File: src/rtl/mem_stage_pkg.sv
// Shared codes for the MEM pipeline stage: MemToReg selects, access sizes and FSM states.
package mem_stage_pkg;

    typedef enum logic [1:0] {
        MTR_ALU = 2'b00,
        MTR_MEM = 2'b01,
        MTR_PC4 = 2'b10
    } mtr_e;

    typedef enum logic [1:0] {
        SZ_BYTE = 2'b00,
        SZ_HALF = 2'b01,
        SZ_WORD = 2'b10
    } size_e;

    typedef enum logic {
        S_IDLE = 1'b0,
        S_BUSY = 1'b1
    } state_e;

    localparam logic [3:0] BE_ALL = 4'hF;

endpackage

File: src/rtl/mem_stage_if.sv
// Data-memory req/ack port. The stage is the master; the memory model or controller is the slave.
interface mem_stage_if;
    logic        dmem_req;
    logic        dmem_we;
    logic [31:0] dmem_addr;
    logic [3:0]  dmem_be;
    logic [31:0] dmem_wdata;
    logic        dmem_ack;
    logic [31:0] dmem_rdata;

    modport master (
        output dmem_req, dmem_we, dmem_addr, dmem_be, dmem_wdata,
        input  dmem_ack, dmem_rdata
    );

    modport slave (
        input  dmem_req, dmem_we, dmem_addr, dmem_be, dmem_wdata,
        output dmem_ack, dmem_rdata
    );
endinterface

File: src/rtl/mem_stage_align.sv
// Sub-word lane steering for the MEM stage: byte enables, store replication, load extraction
// and sign/zero extension. Only instantiated when MEM_SUBWORD_EN is defined.
module mem_align
    import mem_stage_pkg::*;
(
    input  logic [1:0]  i_size,
    input  logic        i_unsigned,
    input  logic [1:0]  i_addr,
    input  logic [31:0] i_wdata,
    input  logic [31:0] i_rdata,
    output logic [3:0]  o_be,
    output logic [31:0] o_wdata,
    output logic [31:0] o_rdata,
    output logic        o_misalign
);

    logic [7:0]  w_byte;
    logic [15:0] w_half;

    // Select the addressed lane and format it according to the access size.
    always_comb begin
        w_byte     = i_rdata[{i_addr, 3'b000} +: 8];
        w_half     = i_addr[1] ? i_rdata[31:16] : i_rdata[15:0];
        o_be       = BE_ALL;
        o_wdata    = i_wdata;
        o_rdata    = i_rdata;
        o_misalign = 1'b0;
        case (i_size)
            SZ_BYTE: begin
                o_be    = 4'b0001 << i_addr;
                o_wdata = {4{i_wdata[7:0]}};
                o_rdata = i_unsigned ? {24'h000000, w_byte} : {{24{w_byte[7]}}, w_byte};
            end
            SZ_HALF: begin
                o_be       = i_addr[1] ? 4'b1100 : 4'b0011;
                o_wdata    = {2{i_wdata[15:0]}};
                o_rdata    = i_unsigned ? {16'h0000, w_half} : {{16{w_half[15]}}, w_half};
                o_misalign = i_addr[0];
            end
            default: begin
                o_misalign = (i_addr != 2'b00);
            end
        endcase
    end

endmodule

File: src/rtl/mem_stage.sv
// MEM pipeline stage: EX/MEM and MEM/WB registers plus a req/ack data-memory FSM with timeout.
// Optional feature macro: MEM_SUBWORD_EN (byte/half accesses through mem_align).
module mem_stage
    import mem_stage_pkg::*;
#(
    parameter int TIMEOUT_CYCLES = 256
)
(
    input  logic        clk,
    input  logic        rst,
    input  logic        EX_Valid,
    input  logic [31:0] EX_ALUOut,
    input  logic [31:0] EX_MemWriteData,
    input  logic [4:0]  EX_WriteRegister,
    input  logic        EX_RegWrite,
    input  logic        EX_MemRead,
    input  logic        EX_MemWrite,
    input  logic [1:0]  EX_MemToReg,
    input  logic [31:0] EX_PCPlus4,
    input  logic [1:0]  EX_MemSize,
    input  logic        EX_MemUnsigned,
    mem_stage_if.master dmem,
    output logic        MEM_Stall,
    output logic        MEM_RegWrite,
    output logic [4:0]  MEM_WriteRegister,
    output logic [31:0] MEM_RegWriteData,
    output logic        WB_RegWrite,
    output logic [4:0]  WB_WriteRegister,
    output logic [31:0] WB_RegWriteData,
    output logic        dmem_err
);

    localparam int CW = $clog2(TIMEOUT_CYCLES);
    localparam logic [CW-1:0] CNT_LAST = CW'(TIMEOUT_CYCLES - 1);

    logic        r_em_valid, r_em_rw, r_em_mrd, r_em_mwr, r_em_uns;
    logic [31:0] r_em_alu, r_em_wdata, r_em_pc4;
    logic [4:0]  r_em_rd;
    logic [1:0]  r_em_mtr, r_em_size;

    state_e        r_state, w_state_nxt;
    logic [CW-1:0] r_cnt, w_cnt_nxt;
    logic          r_abort, w_abort_nxt;
    logic          r_req, w_req_nxt, r_we, w_we_nxt;
    logic [31:0]   r_addr, w_addr_nxt, r_wdata, w_wdata_nxt;
    logic [3:0]    r_be, w_be_nxt;
    logic          r_err;
    logic          r_wb_rw;
    logic [4:0]    r_wb_rd;
    logic [31:0]   r_wb_data;

    logic        w_mem_op, w_busy, w_ack_ok, w_timeout, w_stall, w_misalign;
    logic [3:0]  w_be;
    logic [31:0] w_lane_wdata, w_load_data, w_fwd_data;

`ifdef MEM_SUBWORD_EN
    mem_align u_align (
        .i_size     (r_em_size),
        .i_unsigned (r_em_uns),
        .i_addr     (r_em_alu[1:0]),
        .i_wdata    (r_em_wdata),
        .i_rdata    (dmem.dmem_rdata),
        .o_be       (w_be),
        .o_wdata    (w_lane_wdata),
        .o_rdata    (w_load_data),
        .o_misalign (w_misalign)
    );
`else
    logic w_unused_ok;
    assign w_be         = BE_ALL;
    assign w_lane_wdata = r_em_wdata;
    assign w_load_data  = dmem.dmem_rdata;
    assign w_misalign   = 1'b0;
    assign w_unused_ok  = ^{r_em_size, r_em_uns};
`endif

    // An abandoned access (timeout or misaligned) completes without ack; acks are only honoured for a live request.
    assign w_mem_op  = r_em_valid & (r_em_mrd | r_em_mwr);
    assign w_busy    = (r_state == S_BUSY);
    assign w_ack_ok  = w_busy & dmem.dmem_ack & ~r_abort;
    assign w_timeout = w_busy & ~w_ack_ok & (r_abort | (r_cnt == CNT_LAST));
    assign w_stall   = w_mem_op & ~(w_ack_ok | w_timeout);

    // EX/MEM pipeline register, frozen while the stage stalls.
    always_ff @(posedge clk) begin
        if (rst) begin
            r_em_valid <= 1'b0;  r_em_rw   <= 1'b0;  r_em_mrd  <= 1'b0;
            r_em_mwr   <= 1'b0;  r_em_uns  <= 1'b0;  r_em_alu  <= 32'h0;
            r_em_wdata <= 32'h0; r_em_pc4  <= 32'h0; r_em_rd   <= 5'd0;
            r_em_mtr   <= 2'b00; r_em_size <= 2'b00;
        end else if (!w_stall) begin
            r_em_valid <= EX_Valid;        r_em_rw   <= EX_RegWrite;
            r_em_mrd   <= EX_MemRead;      r_em_mwr  <= EX_MemWrite;
            r_em_uns   <= EX_MemUnsigned;  r_em_alu  <= EX_ALUOut;
            r_em_wdata <= EX_MemWriteData; r_em_pc4  <= EX_PCPlus4;
            r_em_rd    <= EX_WriteRegister; r_em_mtr <= EX_MemToReg;
            r_em_size  <= EX_MemSize;
        end
    end

    // Access FSM next state and next values of the registered request outputs.
    always_comb begin
        w_state_nxt = r_state;
        w_cnt_nxt   = r_cnt;
        w_abort_nxt = r_abort;
        w_req_nxt   = r_req;
        w_we_nxt    = r_we;
        w_addr_nxt  = r_addr;
        w_be_nxt    = r_be;
        w_wdata_nxt = r_wdata;
        case (r_state)
            S_IDLE: begin
                if (w_mem_op) begin
                    w_state_nxt = S_BUSY;
                    w_cnt_nxt   = {CW{1'b0}};
                    w_abort_nxt = w_misalign;
                    w_req_nxt   = ~w_misalign;
                    w_we_nxt    = r_em_mwr;
                    w_addr_nxt  = {r_em_alu[31:2], 2'b00};
                    w_be_nxt    = w_be;
                    w_wdata_nxt = w_lane_wdata;
                end else begin
                    w_req_nxt = 1'b0;
                end
            end
            S_BUSY: begin
                if (w_ack_ok || w_timeout) begin
                    w_state_nxt = S_IDLE;
                    w_req_nxt   = 1'b0;
                    w_abort_nxt = 1'b0;
                end else begin
                    w_cnt_nxt = r_cnt + CW'(1);
                end
            end
            default: begin
                w_state_nxt = S_IDLE;
                w_req_nxt   = 1'b0;
            end
        endcase
    end

    // Access FSM state, counter, request registers and sticky error flag.
    always_ff @(posedge clk) begin
        if (rst) begin
            r_state <= S_IDLE; r_cnt   <= {CW{1'b0}}; r_abort <= 1'b0;
            r_req   <= 1'b0;   r_we    <= 1'b0;       r_addr  <= 32'h0;
            r_be    <= 4'h0;   r_wdata <= 32'h0;      r_err   <= 1'b0;
        end else begin
            r_state <= w_state_nxt; r_cnt   <= w_cnt_nxt;   r_abort <= w_abort_nxt;
            r_req   <= w_req_nxt;   r_we    <= w_we_nxt;    r_addr  <= w_addr_nxt;
            r_be    <= w_be_nxt;    r_wdata <= w_wdata_nxt; r_err   <= r_err | w_timeout;
        end
    end

    // Forwarding value; load data is only meaningful in the ack cycle.
    always_comb begin
        case (r_em_mtr)
            MTR_ALU: w_fwd_data = r_em_alu;
            MTR_MEM: w_fwd_data = w_load_data;
            MTR_PC4: w_fwd_data = r_em_pc4;
            default: w_fwd_data = r_em_alu;
        endcase
    end

    // MEM/WB register: a stall cycle becomes a bubble, an abandoned load writes nothing.
    always_ff @(posedge clk) begin
        if (rst) begin
            r_wb_rw   <= 1'b0;
            r_wb_rd   <= 5'd0;
            r_wb_data <= 32'h0;
        end else if (w_stall) begin
            r_wb_rw <= 1'b0;
        end else begin
            r_wb_rw   <= r_em_valid & r_em_rw & ~(w_timeout & r_em_mrd);
            r_wb_rd   <= r_em_rd;
            r_wb_data <= (w_timeout & r_em_mrd) ? 32'h0 : w_fwd_data;
        end
    end

    assign dmem.dmem_req   = r_req;
    assign dmem.dmem_we    = r_we;
    assign dmem.dmem_addr  = r_addr;
    assign dmem.dmem_be    = r_be;
    assign dmem.dmem_wdata = r_wdata;
    assign MEM_Stall         = w_stall;
    assign MEM_RegWrite      = r_em_valid & r_em_rw;
    assign MEM_WriteRegister = r_em_rd;
    assign MEM_RegWriteData  = w_fwd_data;
    assign WB_RegWrite       = r_wb_rw;
    assign WB_WriteRegister  = r_wb_rd;
    assign WB_RegWriteData   = r_wb_data;
    assign dmem_err          = r_err;

endmodule
File: src/flat_wrapper.sv
// flat-port wrapper written by rule: the top's interface ports become plain ports
module mem_stage_flat import mem_stage_pkg::*;
#(
    parameter int TIMEOUT_CYCLES = 256
)
  (clk, rst, EX_Valid, EX_ALUOut, EX_MemWriteData, EX_WriteRegister, EX_RegWrite, EX_MemRead, EX_MemWrite, EX_MemToReg, EX_PCPlus4, EX_MemSize, EX_MemUnsigned, MEM_Stall, MEM_RegWrite, MEM_WriteRegister, MEM_RegWriteData, WB_RegWrite, WB_WriteRegister, WB_RegWriteData, dmem_err, dmem_dmem_req, dmem_dmem_we, dmem_dmem_addr, dmem_dmem_be, dmem_dmem_wdata, dmem_dmem_ack, dmem_dmem_rdata);
  mem_stage_if dmem_i ();
  input  logic clk;
  input  logic rst;
  input  logic EX_Valid;
  input  logic [31:0] EX_ALUOut;
  input  logic [31:0] EX_MemWriteData;
  input  logic [4:0] EX_WriteRegister;
  input  logic EX_RegWrite;
  input  logic EX_MemRead;
  input  logic EX_MemWrite;
  input  logic [1:0] EX_MemToReg;
  input  logic [31:0] EX_PCPlus4;
  input  logic [1:0] EX_MemSize;
  input  logic EX_MemUnsigned;
  output logic MEM_Stall;
  output logic MEM_RegWrite;
  output logic [4:0] MEM_WriteRegister;
  output logic [31:0] MEM_RegWriteData;
  output logic WB_RegWrite;
  output logic [4:0] WB_WriteRegister;
  output logic [31:0] WB_RegWriteData;
  output logic dmem_err;
  output wire logic [$bits(dmem_i.dmem_req)-1:0] dmem_dmem_req;
  output wire logic [$bits(dmem_i.dmem_we)-1:0] dmem_dmem_we;
  output wire logic [$bits(dmem_i.dmem_addr)-1:0] dmem_dmem_addr;
  output wire logic [$bits(dmem_i.dmem_be)-1:0] dmem_dmem_be;
  output wire logic [$bits(dmem_i.dmem_wdata)-1:0] dmem_dmem_wdata;
  input wire logic [$bits(dmem_i.dmem_ack)-1:0] dmem_dmem_ack;
  input wire logic [$bits(dmem_i.dmem_rdata)-1:0] dmem_dmem_rdata;
  assign dmem_dmem_req = dmem_i.dmem_req;
  assign dmem_dmem_we = dmem_i.dmem_we;
  assign dmem_dmem_addr = dmem_i.dmem_addr;
  assign dmem_dmem_be = dmem_i.dmem_be;
  assign dmem_dmem_wdata = dmem_i.dmem_wdata;
  assign dmem_i.dmem_ack = dmem_dmem_ack;
  assign dmem_i.dmem_rdata = dmem_dmem_rdata;
  mem_stage #(.TIMEOUT_CYCLES(TIMEOUT_CYCLES)) u_core (.clk(clk), .rst(rst), .EX_Valid(EX_Valid), .EX_ALUOut(EX_ALUOut), .EX_MemWriteData(EX_MemWriteData), .EX_WriteRegister(EX_WriteRegister), .EX_RegWrite(EX_RegWrite), .EX_MemRead(EX_MemRead), .EX_MemWrite(EX_MemWrite), .EX_MemToReg(EX_MemToReg), .EX_PCPlus4(EX_PCPlus4), .EX_MemSize(EX_MemSize), .EX_MemUnsigned(EX_MemUnsigned), .dmem(dmem_i), .MEM_Stall(MEM_Stall), .MEM_RegWrite(MEM_RegWrite), .MEM_WriteRegister(MEM_WriteRegister), .MEM_RegWriteData(MEM_RegWriteData), .WB_RegWrite(WB_RegWrite), .WB_WriteRegister(WB_WriteRegister), .WB_RegWriteData(WB_RegWriteData), .dmem_err(dmem_err));
endmodule
File: config.mk
export PLATFORM = ihp-sg13g2
export DESIGN_NAME = mem_stage_flat
export DESIGN_NICKNAME = d
export VERILOG_FILES = /design/src/rtl/mem_stage_pkg.sv /design/src/rtl/mem_stage_if.sv /design/src/rtl/mem_stage_align.sv /design/src/rtl/mem_stage.sv /design/src/flat_wrapper.sv
export SDC_FILE = /design/constraint.sdc
export NUM_CORES = 1
export LEC_CHECK = 0
export ABC_CLOCK_PERIOD_IN_PS = 1200
export BUFFER_PORTS_ARGS = -buffer_cell sg13g2_buf_2
export CAP_MARGIN = 20
export CELL_PAD_IN_SITES_DETAIL_PLACEMENT = 2
export CELL_PAD_IN_SITES_GLOBAL_PLACEMENT = 2
export CORE_MARGIN = 20
export CORE_UTILIZATION = 33
export DETAILED_ROUTE_END_ITERATION = 8
export PLACE_DENSITY_LB_ADDON = 0.1
export SLEW_MARGIN = 20
export SYNTH_ARGS = -nofsm -noshare
export SYNTH_HDL_FRONTEND = slang
export SYNTH_HIERARCHICAL = 1
export SYNTH_SLANG_ARGS = --single-unit
File: constraint.sdc
create_clock -name clk -period 1.2 [get_ports clk]
set_input_delay 0.12 -clock clk [delete_from_list [all_inputs] [get_ports clk]]
set_output_delay 0.12 -clock clk [all_outputs]
set_load 0.005 [all_outputs]
After elaboration in Yosys (flattened, before gate mapping)
Cells that the tools add are included.
Widths: inputs -> output; s select.

operators by class
  add/subtract/negate cells = 1
  equal/unequal tests = 6
  multiplexer cells = 12
  bitwise gates (word level) = 18
  reduce and logical (&&, ||, !) cells = 5

operator list
  kind                 number
  $pmux 32 s2          1
  $mux 32              1
  $mux 8               2
  $pmux 8 s2           1
  $and 1x1->1          9
  $add 8x1->8 const B  1
  $eq 8x8->1 const B   1
  $pmux 1 s2           3
  $reduce_and 2->1     3
  $not 1->1            5
  $mux 1               4
  $ne 2x2->1 const B   2
  $or 1x1->1           4
  $eq 2x1->1 const B   1
  $eq 2x2->1 const B   1
  $ne 2x1->1 const B   1
  $reduce_or 2->1      1
  $logic_or 1x1->1     1

word-level totals
  bits in registers = 221
  input port bits = 145
  output and inout bits = 148

Longest topological paths before layout
Gate-level depths: netlist of the first run.

  depth after elaboration = 9
  mapped depth = 10
  mapped depth without buffers = 6

Worst setup path after synthesis of the first run
Ideal clock, no wire load.

  kind = reg2reg
  start point = register u_core.r_cnt[1]
  end point = register u_core.r_em_mtr[0]
  setup time = 132 ps
  arrival = 1003 ps
  required time = 1068 ps
  path slack = 65 ps
  cell stages (with the launch flop) = 11
  path buffers = 4
  path through = dfrbpq_1 nand4_1 buf_1 or2_1 a21oi_2 buf_8 inv_8 buf_16 buf_16 nand2_2 a21oi_2

between the ends
  longest elaborated chain between the ends = 6

ends and longest elaborated chain
  item                    RTL line          RTL
  start, declared         mem_stage.sv:42   logic [CW-1:0] r_cnt, w_cnt_nxt;
  start signal, assigned  mem_stage.sv:149  r_state <= w_state_nxt; r_cnt <= w_cnt_nxt; r_abort <= w_abort_nxt;
  $eq 8x8->1              mem_stage.sv:81   assign w_timeout = w_busy & ~w_ack_ok & (r_abort | (r_cnt == CNT_LAST));
  $or 1x1->1              mem_stage.sv:81
  $and 1x1->1             mem_stage.sv:81
  $or 1x1->1              mem_stage.sv:82   assign w_stall = w_mem_op & ~(w_ack_ok | w_timeout);
  $not 1->1               mem_stage.sv:82
  $and 1x1->1             mem_stage.sv:82
  end signal, assigned    mem_stage.sv:96   r_em_rd <= EX_WriteRegister; r_em_mtr <= EX_MemToReg;
  end, declared           mem_stage.sv:39   logic [1:0] r_em_mtr, r_em_size;

Every way passes these cells.
A chain may end at the register's enable or synchronous reset.

Worst setup path in the final report of the first run
  start point = register u_core.r_em_mtr[0]
  end point = output MEM_RegWriteData[15]

between the ends
  longest elaborated chain between the ends = 2
  elaborated cells on any way between the ends = 3
  classes of those cells = eq/ne: 2; mux: 1

ends and longest elaborated chain
  item                                      RTL line            RTL
  $eq 2x2->1 or $eq 2x1->1 (tied branches)  mem_stage.sv:157    case (r_em_mtr)
  $pmux 32 s2 *                             mem_stage.sv:157
  end, declared                             flat_wrapper.sv:24  output logic [31:0] MEM_RegWriteData;

Every way passes the cells marked *; elsewhere a longest branch is shown, timed or not.

==> impl_results.md, run 1 <==
- Status: complete, but fails checks
- Failing checks: negative setup slack
- Total Power: between 15 and 20 mW
- GRT Util Overall: 9.047%
- Reg2Reg Capture Point: u_core/WB_RegWriteData[11]
- # clock sinks: 220
- Tmin final: about 1400 ps
- Clk Latency, worst-skew pair: around 310 ps
- Htree depth: 2
- Final Cycle Share: 119.0%
- Fin nets: 2,116
- Worst path slowest cell: dfrbpq_2
- Setup Skew: 13.77 ps
- DR vias: approximately 10,000
- Share of layout cells above drive strength 1: ~45%
- Initial antenna violation count: 0
- IR Drop Worst-Case VDD: about 23 mV
- Drt first pass iters: 4
- Worst Hold Class: in2reg
- HP Start: dmem_dmem_rdata[1]
- Area Growth Syn to Fin: 55.77%
- First-pass GRT wire length: between 80,000 and 90,000 um
- Number of DRC markers in iteration 0: 432
- Avg Inst Size Synth: approximately 18 um^2
- Maxcap violations: 0
- Max stage delay on crit path: about 220 ps
- CP arrival: about 1300 ps
- Num rows: 64
- Vias per inst: between 5 and 6
- Input/output buffers: roughly 290
- Max-fanout violation count: 0
- Post-Syn Instances: 1,147
- Post-synth top flop: dfrbpq_1
- Vias in the first global route: around 11,000
- Power per cell area: 625.9 mW/mm^2
- Gr ovfl total: 0
- Worst path required time: between 1000 and 1500 ps
- RSZ-0062 raised after global routing: true
- Ports: approximately 300
- Lkg Pwr: about 2000 nW
- Routed length per instance: about 31 um
- Sequential fraction of the synthesis area: a little over half
- Worst Setup EP: MEM_RegWriteData[15]
- Crit-path cells: buf_8 > buf_16 > buf_16 > buf_16 > buf_8 > o21ai_1 > a21oi_2 > buf_2
- Worst setup SP type: flop
- Smallest setup slack after layout: -227.6 ps
- DRT Wirelength: between 60,000 and 70,000 um
- CTS tree: done
- Setup CP Type: reg2out
- Worst-Margin Slew: roughly 290 ps
- Worst R2R Path Depth: 11
- Crit Reg-Reg Startpoint: u_core/r_em_mrd
- Fin. max-slew vios: 0
- ANT cells: 0
- CP Max Fanout: 8
- Pin count of the biggest net entering global routing: 9
- Netlist Area Pre-Place: 0.02036 mm^2
- Die W: around 290 um
- Initial Util: 33.91%
- CTS buffer count: 33
- Die Y: between 200 and 300 um
- Worst Setup SP: u_core/r_em_mtr[0]
- CTS Buffer Depth: 3
- Reg-to-reg slack, setup: -160 ps
- Synthesized flop and latch total: 220
- Tap Cells: 0
- Cell variety after synth: 31
- DP Wirelength: ~43,000 um
- Die Area: slightly above 0.08 mm^2
- Final Util: between 50% and 60%
- Top-area cell type share of the netlist area: 52.94%
- CP endpoint kind: output pin
- Post-DRT Antenna Nets: 0
- Post-route DRC: 0
- YS warnings: 4
- Worst slew margin: between 80 and 90%
- Largest cells by area after synthesis: dfrbpq_1 (53%), nand2_1 (9.1%), nand2_2 (8.6%)
- CP most frequent cell: buf_16
- RD Place Congestion: roughly 0.55
- Fin. Hold Viols: 0
- Root buffer cell: buf_8
- Core ar.: 0.06003 mm^2
- Leading area contributor after synthesis: dfrbpq_1
- Fmax: approximately 0.70 GHz
- Clk slew on worst S/H paths: ~30 ps
- Final setup fails: ~180
==> sequential cells by signal, summed over array words and instances, names as in the netlist, 2 cells and up <==
name                      cells
u_core/r_em_wdata            32
u_core/dmem.dmem_wdata       32
u_core/r_em_alu              32
u_core/r_cnt                  8
u_core/WB_RegWriteData       32
u_core/dmem.dmem_addr        30
u_core/r_em_mtr               2
u_core/r_em_pc4              32
u_core/MEM_WriteRegister      5
u_core/WB_WriteRegister       5
==> how the worst min path moves through the flow <==
stage                                       end  depth (start not counted)
CTS                   u_core/WB_RegWriteData[2]                          4
finish                u_core/WB_RegWriteData[1]                          4
floorplan           u_core/MEM_WriteRegister[0]                          2
global placement     u_core/WB_RegWriteData[16]                          2
detailed placement   u_core/WB_RegWriteData[26]                          2
global route          u_core/WB_RegWriteData[1]                          4
==> cell usage after synthesis, types with 22 or more instances <==
library cell,count
a21oi_1,124
a21oi_2,82
buf_1,43
buf_2,23
dfrbpq_1,220
mux2_1,23
nand2_1,256
nand2_2,160
nand2b_1,24
nand3b_1,22
nor2_1,39
o21ai_1,37
==> cell families after synthesis <==
logic type	count (synthesis)	share of synthesized area, %
mux	23	2.050
buf+inv	114	8.191
flops	220	52.94
other cells	2	0.07130
xor+xnor	2	0.1426
simple gates	531	22.91
compound gates	255	13.70
==> cell usage in the layout, fill, tap and decap left out <==
| master | instances |
|---|---|
| buf_2 | 314 |
| nand2_2 | 229 |
| tiehi | 220 |
| dfrbpq_1 | 214 |
| nand2_1 | 187 |
| a21oi_2 | 127 |
| buf_1 | 115 |
| dlygate4sd3_1 | 108 |
| a21oi_1 | 79 |
| buf_8 | 78 |
| buf_16 | 70 |
| o21ai_1 | 37 |
| nor2_2 | 26 |
| nand2b_1 | 24 |
| mux2_1 | 23 |
| nand3b_1 | 22 |
| nor2_1 | 13 |
| buf_4 | 13 |
| inv_1 | 10 |
| a22oi_1 | 9 |
| and2_1 | 8 |
| inv_2 | 7 |
| dfrbpq_2 | 6 |
| nor3_1 | 5 |
| and2_2 | 4 |
| nand3_1 | 3 |
| nand4_1 | 2 |
| or2_1 | 2 |
| nor2b_2 | 2 |
| xnor2_1 | 2 |
| a21o_1 | 2 |
| tielo | 2 |
| inv_4 | 1 |
| inv_16 | 1 |
| a221oi_1 | 1 |
| nor2b_1 | 1 |
| nor4_1 | 1 |
| nor3_2 | 1 |
| nand2b_2 | 1 |
==> per-stage QoR <==
| step | hold WS, ps | TNS (ps) | setup WS [ps] | instances | area (um^2) |
|---|---|---|---|---|---|
| detailed placement | 276.1 | -4853 | -117.4 | 1737 | 25130 |
| global placement | 269.0 | -970.5 | -56.22 | 1735 | 25110 |
| finish | 153.5 | -17370 | -227.6 | 1970 | 31710 |
| global route | 137.7 | -34520 | -313.3 | 1970 | 31710 |
| CTS | 111.8 | -9263 | -198.5 | 1939 | 30430 |
| floorplan | 219.2 | 0 | 65.08 | 1367 | 21950 |
==> what timing repair did <==
action,in CTS,in global routing
hold endpoints to repair,107,0
setup buffers,83,47
pin swaps,113,51
endpoints found under the setup margin,202,249
hold buffers,108,0
resized for setup,224,163
==> report_power, final <==
group          internal, mW  switching (mW)
logic                  1.79            1.44
registers              10.5           0.228
clock network          3.68            2.23
total                  15.9            3.90
==> layout make-up <==
type,count,area [um^2]
flip-flops and latches,220,10790
fillers,3620,28320
clock buffers,33,1388
multi-input cells,811,8510
tie cells,222,1611
repair buffers,665,9263
inverters,18,139.7
clock inverters,1,10.89
==> metal layers <==
metal	up-vias	routed length, um	global-route usage (%)
Metal1	5350	-	-
Metal4	0	670	0.06154
Metal3	71	23810	13.14
Metal5	-	0	0
Metal2	4573	36460	24.17
==> critical path, delay by kind of cell (launching register included) <==
family,cells,cell delay [ps]
compound gates,2,280
buf+inv,6,500
flops,1,220
(Power assumes the default switching activity.)
==> run 2: changes to the inputs <==
ABC_CLOCK_PERIOD_IN_PS = 1560   (was 1200)
CELL_PAD_IN_SITES_DETAIL_PLACEMENT = unset   (was 2)
CELL_PAD_IN_SITES_GLOBAL_PLACEMENT = unset   (was 2)
CORE_UTILIZATION = 56   (was 33)
CTS_BUF_LIST = sg13g2_buf_8   (was unset)
PLACE_DENSITY = 0.84   (was unset)
PLACE_DENSITY_LB_ADDON = unset   (was 0.1)
clock period = 1.56 ns   (was 1.2 ns; I/O delays follow)
==> impl_results.md, run 2 (synthesis results as in run 1) <==
- Status: finished, final reports clean
- Sequential Power Share: about two thirds
- Max-fanout violation count: 0
- DR vias: a little over 9,000
- Input/output buffers: 287
- Power per cell area: 499.6 mW/mm^2
- Filler cell count: around 1,700
- TNS Setup: 0 ps
- Initial Util: 57.82%
- Routed length per instance: 25.22 um
- Final setup fails: 0
- CP arrival: between 1000 and 1500 ps
- Worst setup SP type: flop
- Num rows: 49
- Area Growth Syn to Fin: 23.64%
- Fmax: a little under 0.7 GHz
- CTS Buffer Depth: 3
- ANT cells: 0
- Gr ovfl total: 0
- CTS buffer count: 33
- Most frequent cells in the layout: buf_2 (309), nand2_1 (256), tiehi (220), dfrbpq_1 (213), nand2_2 (160)
- CP Max Fanout: 8
- Combinational fraction of design power: between 10% and 20%
- Fin nets: 1,888
- CP endpoint kind: output pin
- Worst Hold Class: in2reg
- Initial antenna violation count: 0
- Share of layout cells above drive strength 1: 35.42%
- Worst path slowest cell: dfrbpq_2
- Final Cycle Share: around 94%
- Die W: approximately 230 um
- DP Worst Slack: -252.6 ps
- Sw frac: between 10% and 20%
- Hold buffer count at cts: 0
- Post-route DRC: 0
- Vias in the first global route: 9,491
- Pint: 10.24 mW
- First-pass GRT wire length: 67,500 um
- Fin. max-slew vios: 0
- CTS tree: done
- Worst slew margin: ~89%
- # clock sinks: 220
- Worst path required time: about 1400 ps
- Fin. Hold Viols: 0
- P_sw: 2.334 mW
- Htree depth: 2
- RD Place Congestion: approximately 0.60
- Pin count of the biggest net entering global routing: 9
- Post-DRT Antenna Nets: 0
- Final Util: between 70% and 80%
- Tmin final: 1465 ps
- Tap Cells: 0
- Root buffer cell: buf_8
- Die Y: between 200 and 250 um
- Die Area: ~0.053 mm^2
- Clk slew on worst S/H paths: ~30 ps
- Ports: around 290
- Setup CP Type: reg2out
- Maxcap violations: 0
- Max stage delay on crit path: ~230 ps
- Core ar.: 0.03521 mm^2
- Commonest non-fill, non-tap cell in the layout: buf_2
- Number of DRC markers in iteration 0: around 400
- IR Drop Worst-Case VDD: approximately 9.7 mV
- Crit-path cells: buf_8 > buf_2 > buf_1 > mux2_1 > nor2_1 > a21oi_2 > buf_2
- DP Wirelength: approximately 36,000 um
- Clk pwr share: 23.4%
- DRT Wirelength: roughly 44,000 um
- Vias per inst: between 5 and 6
- Clk Latency, worst-skew pair: 270 ps
- Smallest setup slack after layout: approximately 95 ps
- GRT Util Overall: ~11%
- CP most frequent cell: buf_2
- Worst-Margin Slew: 263.9 ps
- Setup Skew: roughly 12 ps
- Lkg Pwr: about 780 nW
- Drt first pass iters: 4
[run 2: cell count changes in the layout (fill, tap and decap cells not counted), moves of 36 or more]
| cell | previous run | this run |
|---|---|---|
| a21oi_1 | 79 | 122 |
| a21oi_2 | 127 | 84 |
| buf_16 | 70 | 0 |
| buf_8 | 78 | 42 |
| dlygate4sd3_1 | 108 | 0 |
| nand2_1 | 187 | 256 |
| nand2_2 | 229 | 160 |
[run 2: layer usage]
| layer | wire length [um] | vias up | GRT usage, % |
|---|---|---|---|
| Metal2 | 24420 | 4086 | 27.69 |
| Metal5 | 20 | - | 0 |
| Metal3 | 18630 | 118 | 16.39 |
| Metal4 | 860 | 4 | 0.1628 |
| Metal1 | - | 4886 | - |
[run 2: final timing paths]
path	startpoint	endpoint	cells past startpoint	slack, ps
max	u_core/r_em_mtr[0]	MEM_RegWriteData[20]	7	90
max reg2reg	u_core/r_em_mrd	u_core/r_em_alu[0]	10	130
min	EX_ALUOut[16]	u_core/r_em_alu[16]	3	50
min reg2reg	u_core/WB_RegWriteData[15]	u_core/WB_RegWriteData[15]	2	280
[run 2: through the flow]
step                power [mW]  area (um^2)  hold WS (ps)  std cells
floorplan                9.208        21950         255.2       1367
global placement         9.622        24220         269.0       1701
detailed placement       9.671        24230         274.7       1702
CTS                      12.57        25040         29.89       1737
global route             12.96        25170         22.41       1742
finish                   12.57        25170         48.93       1742
[run 2: cell type report]
| class | instances | area, um^2 | share of cell area [%] |
|---|---|---|---|
| tie | 222 | 1611 | 6.401 |
| sequential | 220 | 10790 | 42.87 |
| clock buffer | 33 | 778.4 | 3.093 |
| inverter | 18 | 110.7 | 0.4397 |
| clock inverter | 1 | 10.89 | 0.04325 |
| timing repair buffer | 437 | 3952 | 15.70 |
| multi-input combinational | 811 | 7916 | 31.45 |
[run 2: repair_timing]
action,4_1_cts,5_1_grt
endpoints found under the setup margin,88,105
setup buffers,1,5
gates cloned,0,0
pin swaps,1,4
resized for setup,3,26
[run 2: worst max-delay path: cells and delay by family, from the launching register on]
kind / cells / cell delay, ps
DFF: 1 / 230
and+or+nand+nor: 1 / 80
buffers and inverters: 4 / 480
muxes: 1 / 200
AOI/OAI and AO/OA: 1 / 70
[run 2: power groups by stage]
stage,Clock [mW],Sequential (mW),Combinational (mW)
finish,2.94,8.19,1.44
global route,3.15,8.21,1.60
CTS,2.97,8.19,1.41
detailed placement,0,8.27,1.40
global placement,0,8.25,1.37
floorplan,0,8.23,0.983
==> run 3: changes to the inputs <==
ABC_CLOCK_PERIOD_IN_PS = 1300   (was 1560)
CORE_UTILIZATION = 50   (was 56)
GPL_TIMING_DRIVEN = 0   (was unset)
PLACE_DENSITY = 0.79   (was 0.84)
clock period = 1.3 ns   (was 1.56 ns; I/O delays follow)
==> impl_results.md, run 3 (synthesis results as in run 1) <==
- Status: complete, but fails checks
- Failing checks: negative setup slack
- Max-fanout violation count: 0
- Initial antenna violation count: 0
- Clk Latency, worst-skew pair: 270 ps
- ANT cells: 0
- Crit-path cells: buf_1 > nor2b_2 > nor2_2 > buf_8 > a221oi_1 > inv_1 > buf_2
- Number of DRC markers in iteration 0: ~680
- Pint: around 13 mW
- Final Cycle Share: 106.9%
- Tmin final: 1390 ps
- RD Place Congestion: about 0.57
- Share of layout cells above drive strength 1: a little under half
- Num rows: between 50 and 60
- Hold slack: 24.45 ps
- GRT Util Overall: a little under an eighth
- Area Growth Syn to Fin: 47.25%
- Worst R2R Path Depth: 12
- Htree depth: 2
- Crit Reg-Reg Startpoint: u_core/r_em_mtr[0]
- Power per cell area: between 500 and 600 mW/mm^2
- RSZ-0062 raised after global routing: true
- Delay-heaviest family, CP: buffers and inverters
- Setup CP Type: reg2out
- Root buffer cell: buf_8
- Die Y: between 200 and 250 um
- Worst path required time: approximately 1200 ps
- Tap Cells: 0
- Reg-to-reg slack, setup: -60 ps
- Maxcap violations: 0
- Worst Hold Class: in2reg
- Hold Crit Endpoint: u_core/r_em_alu[7]
- First-pass GRT wire length: slightly below 80,000 um
- Input/output buffers: between 200 and 300
- Post-DRT Antenna Nets: 0
- Fin nets: between 2,000 and 2,500
- HP Start: EX_ALUOut[7]
- Die W: about 240 um
- DP Wirelength: 41,590 um
- Buffers plus inverters on the worst setup path: 4
- DRT Wirelength: between 50,000 and 60,000 um
- Initial Util: approximately half
- Routed length per instance: 29.58 um
- Reg2Reg Capture Point: u_core/WB_RegWriteData[8]
- Core ar.: about 0.040 mm^2
- Smallest setup slack after layout: -89.87 ps
- Lkg Pwr: 894.8 nW
- DR vias: a little over 10,000
- Combinational fraction of design power: between 10% and 20%
- Fmax: 0.7195 GHz
- Worst setup SP type: flop
- CTS Buffer Depth: 3
- CP endpoint kind: output pin
- IR Drop Worst-Case VDD: 12.57 mV
- Fin. Hold Viols: 0
- # clock sinks: 220
- Final setup fails: ~110
- Gr ovfl total: 0
- CP arrival: 1260 ps
- Drt first pass iters: 6
- Vias in the first global route: a little over 10,000
- Sw frac: 19.71%
- Clk pwr share: 21.9%
- Worst slew margin: between 80% and 90%
- Ports: approximately 300
- Setup Skew: approximately 7.5 ps
- Fin. max-slew vios: 0
- Total Power: between 15 and 20 mW
- Commonest non-fill, non-tap cell in the layout: buf_2
- Max stage delay on crit path: 240 ps
- Clk slew on worst S/H paths: 40 ps
- P_sw: approximately 3.2 mW
- Hold Path Stages: 3
- Most frequent cells in the layout: buf_2 (325), tiehi (220), nand2_1 (219), dfrbpq_1 (211), nand2_2 (197)
- Worst-Margin Slew: approximately 320 ps
- Worst path slowest cell: dfrbpq_2
- Pin count of the biggest net entering global routing: 9
- Post-route DRC: 0
- Vias per inst: 5.419
- CTS tree: done
- Sequential Power Share: between 50 and 60%
- Die Area: 0.05846 mm^2
- CTS buffer count: 33
- CP Max Fanout: 7
[run 3: cell types whose count changed in the layout (fill, tap and decap cells not counted), moves of 3 or more]
cell | previous run | this run
nor2_2 | 1 | 24
and2_1 | 12 | 9
nand2_1 | 256 | 219
buf_1 | 109 | 114
nor2_1 | 38 | 15
a21oi_2 | 84 | 121
dlygate4sd3_1 | 0 | 9
buf_16 | 0 | 64
and2_2 | 0 | 3
buf_8 | 42 | 91
a21oi_1 | 122 | 85
nand2_2 | 160 | 197
buf_2 | 309 | 325
[run 3: area by class of cell]
cell class                      instances  area (um^2)
Inverter                               18        114.3
Timing Repair Buffer                  489         6427
Buffer                                 90         1898
Clock inverter                          1        10.89
Fill cell                            1625         9649
Tie cell                              222         1611
Multi-Input combinational cell        811         8344
Sequential cell                       220        10790
Clock buffer                           33        778.4
[run 3: metal layers]
| metal | share of wire, % | GRT usage, % | wire length (um) | vias to the layer above |
|---|---|---|---|---|
| Metal1 | - | - | - | 5187 |
| Metal2 | 56 | 30.18 | 31010 | 4730 |
| Metal3 | 41 | 17.66 | 22690 | 293 |
| Metal4 | 3.6 | 0.3062 | 2017 | 0 |
| Metal5 | 0 | 0 | 0 | - |
[run 3: how the worst max path moves through the flow]
stage	startpoint	to	slack [ps]	depth (start not counted)
global placement	rst	u_core/MEM_WriteRegister[1]	-60	5
floorplan	u_core/r_cnt[1]	u_core/r_em_mtr[0]	170	10
CTS	u_core/r_em_mtr[0]	MEM_RegWriteData[31]	-110	8
global route	u_core/r_em_mtr[0]	MEM_RegWriteData[5]	-160	9
detailed placement	u_core/r_cnt[6]	u_core/WB_WriteRegister[1]	-970	10
finish	u_core/r_em_mtr[0]	MEM_RegWriteData[31]	-90	7
[run 3: through the flow]
stage                     utilization, %  TNS (ps)  area (um^2)  instances  setup WS [ps]
after global routing               75.65    -11640        29980       1884         -156.5
after CTS                          72.02     -1566        28540       1851         -106.7
after floorplan                        -         0        21950       1367          165.1
final                              75.65     -3873        29980       1884         -89.87
after global placement             61.95    -662.1        24550       1653         -59.34
after detailed placement           63.43    -99250        25140       1734         -971.3
[run 3: worst min-delay path, cell delays in order]
cell,delay [ps]
buf_2,60
nand2_2,30
a21oi_2,40
[run 3: power by group through the flow]
stage | registers (mW) | logic [mW] | clock network [mW]
2_1_floorplan | 9.87 | 1.18 | 0
3_3_place_gp | 9.90 | 1.87 | 0
3_5_place_dp | 9.91 | 2.03 | 0
4_1_cts | 9.83 | 2.63 | 3.61
5_1_grt | 9.86 | 3.20 | 3.83
6_report | 9.84 | 3.01 | 3.60
[run 3: what timing repair did]
item | 4_1_cts | 5_1_grt
hold endpoints to repair | 4 | 5
endpoints found under the setup margin | 229 | 223
hold buffers | 4 | 5
gates resized for setup | 271 | 163
pin swaps | 80 | 127
setup buffers | 84 | 48
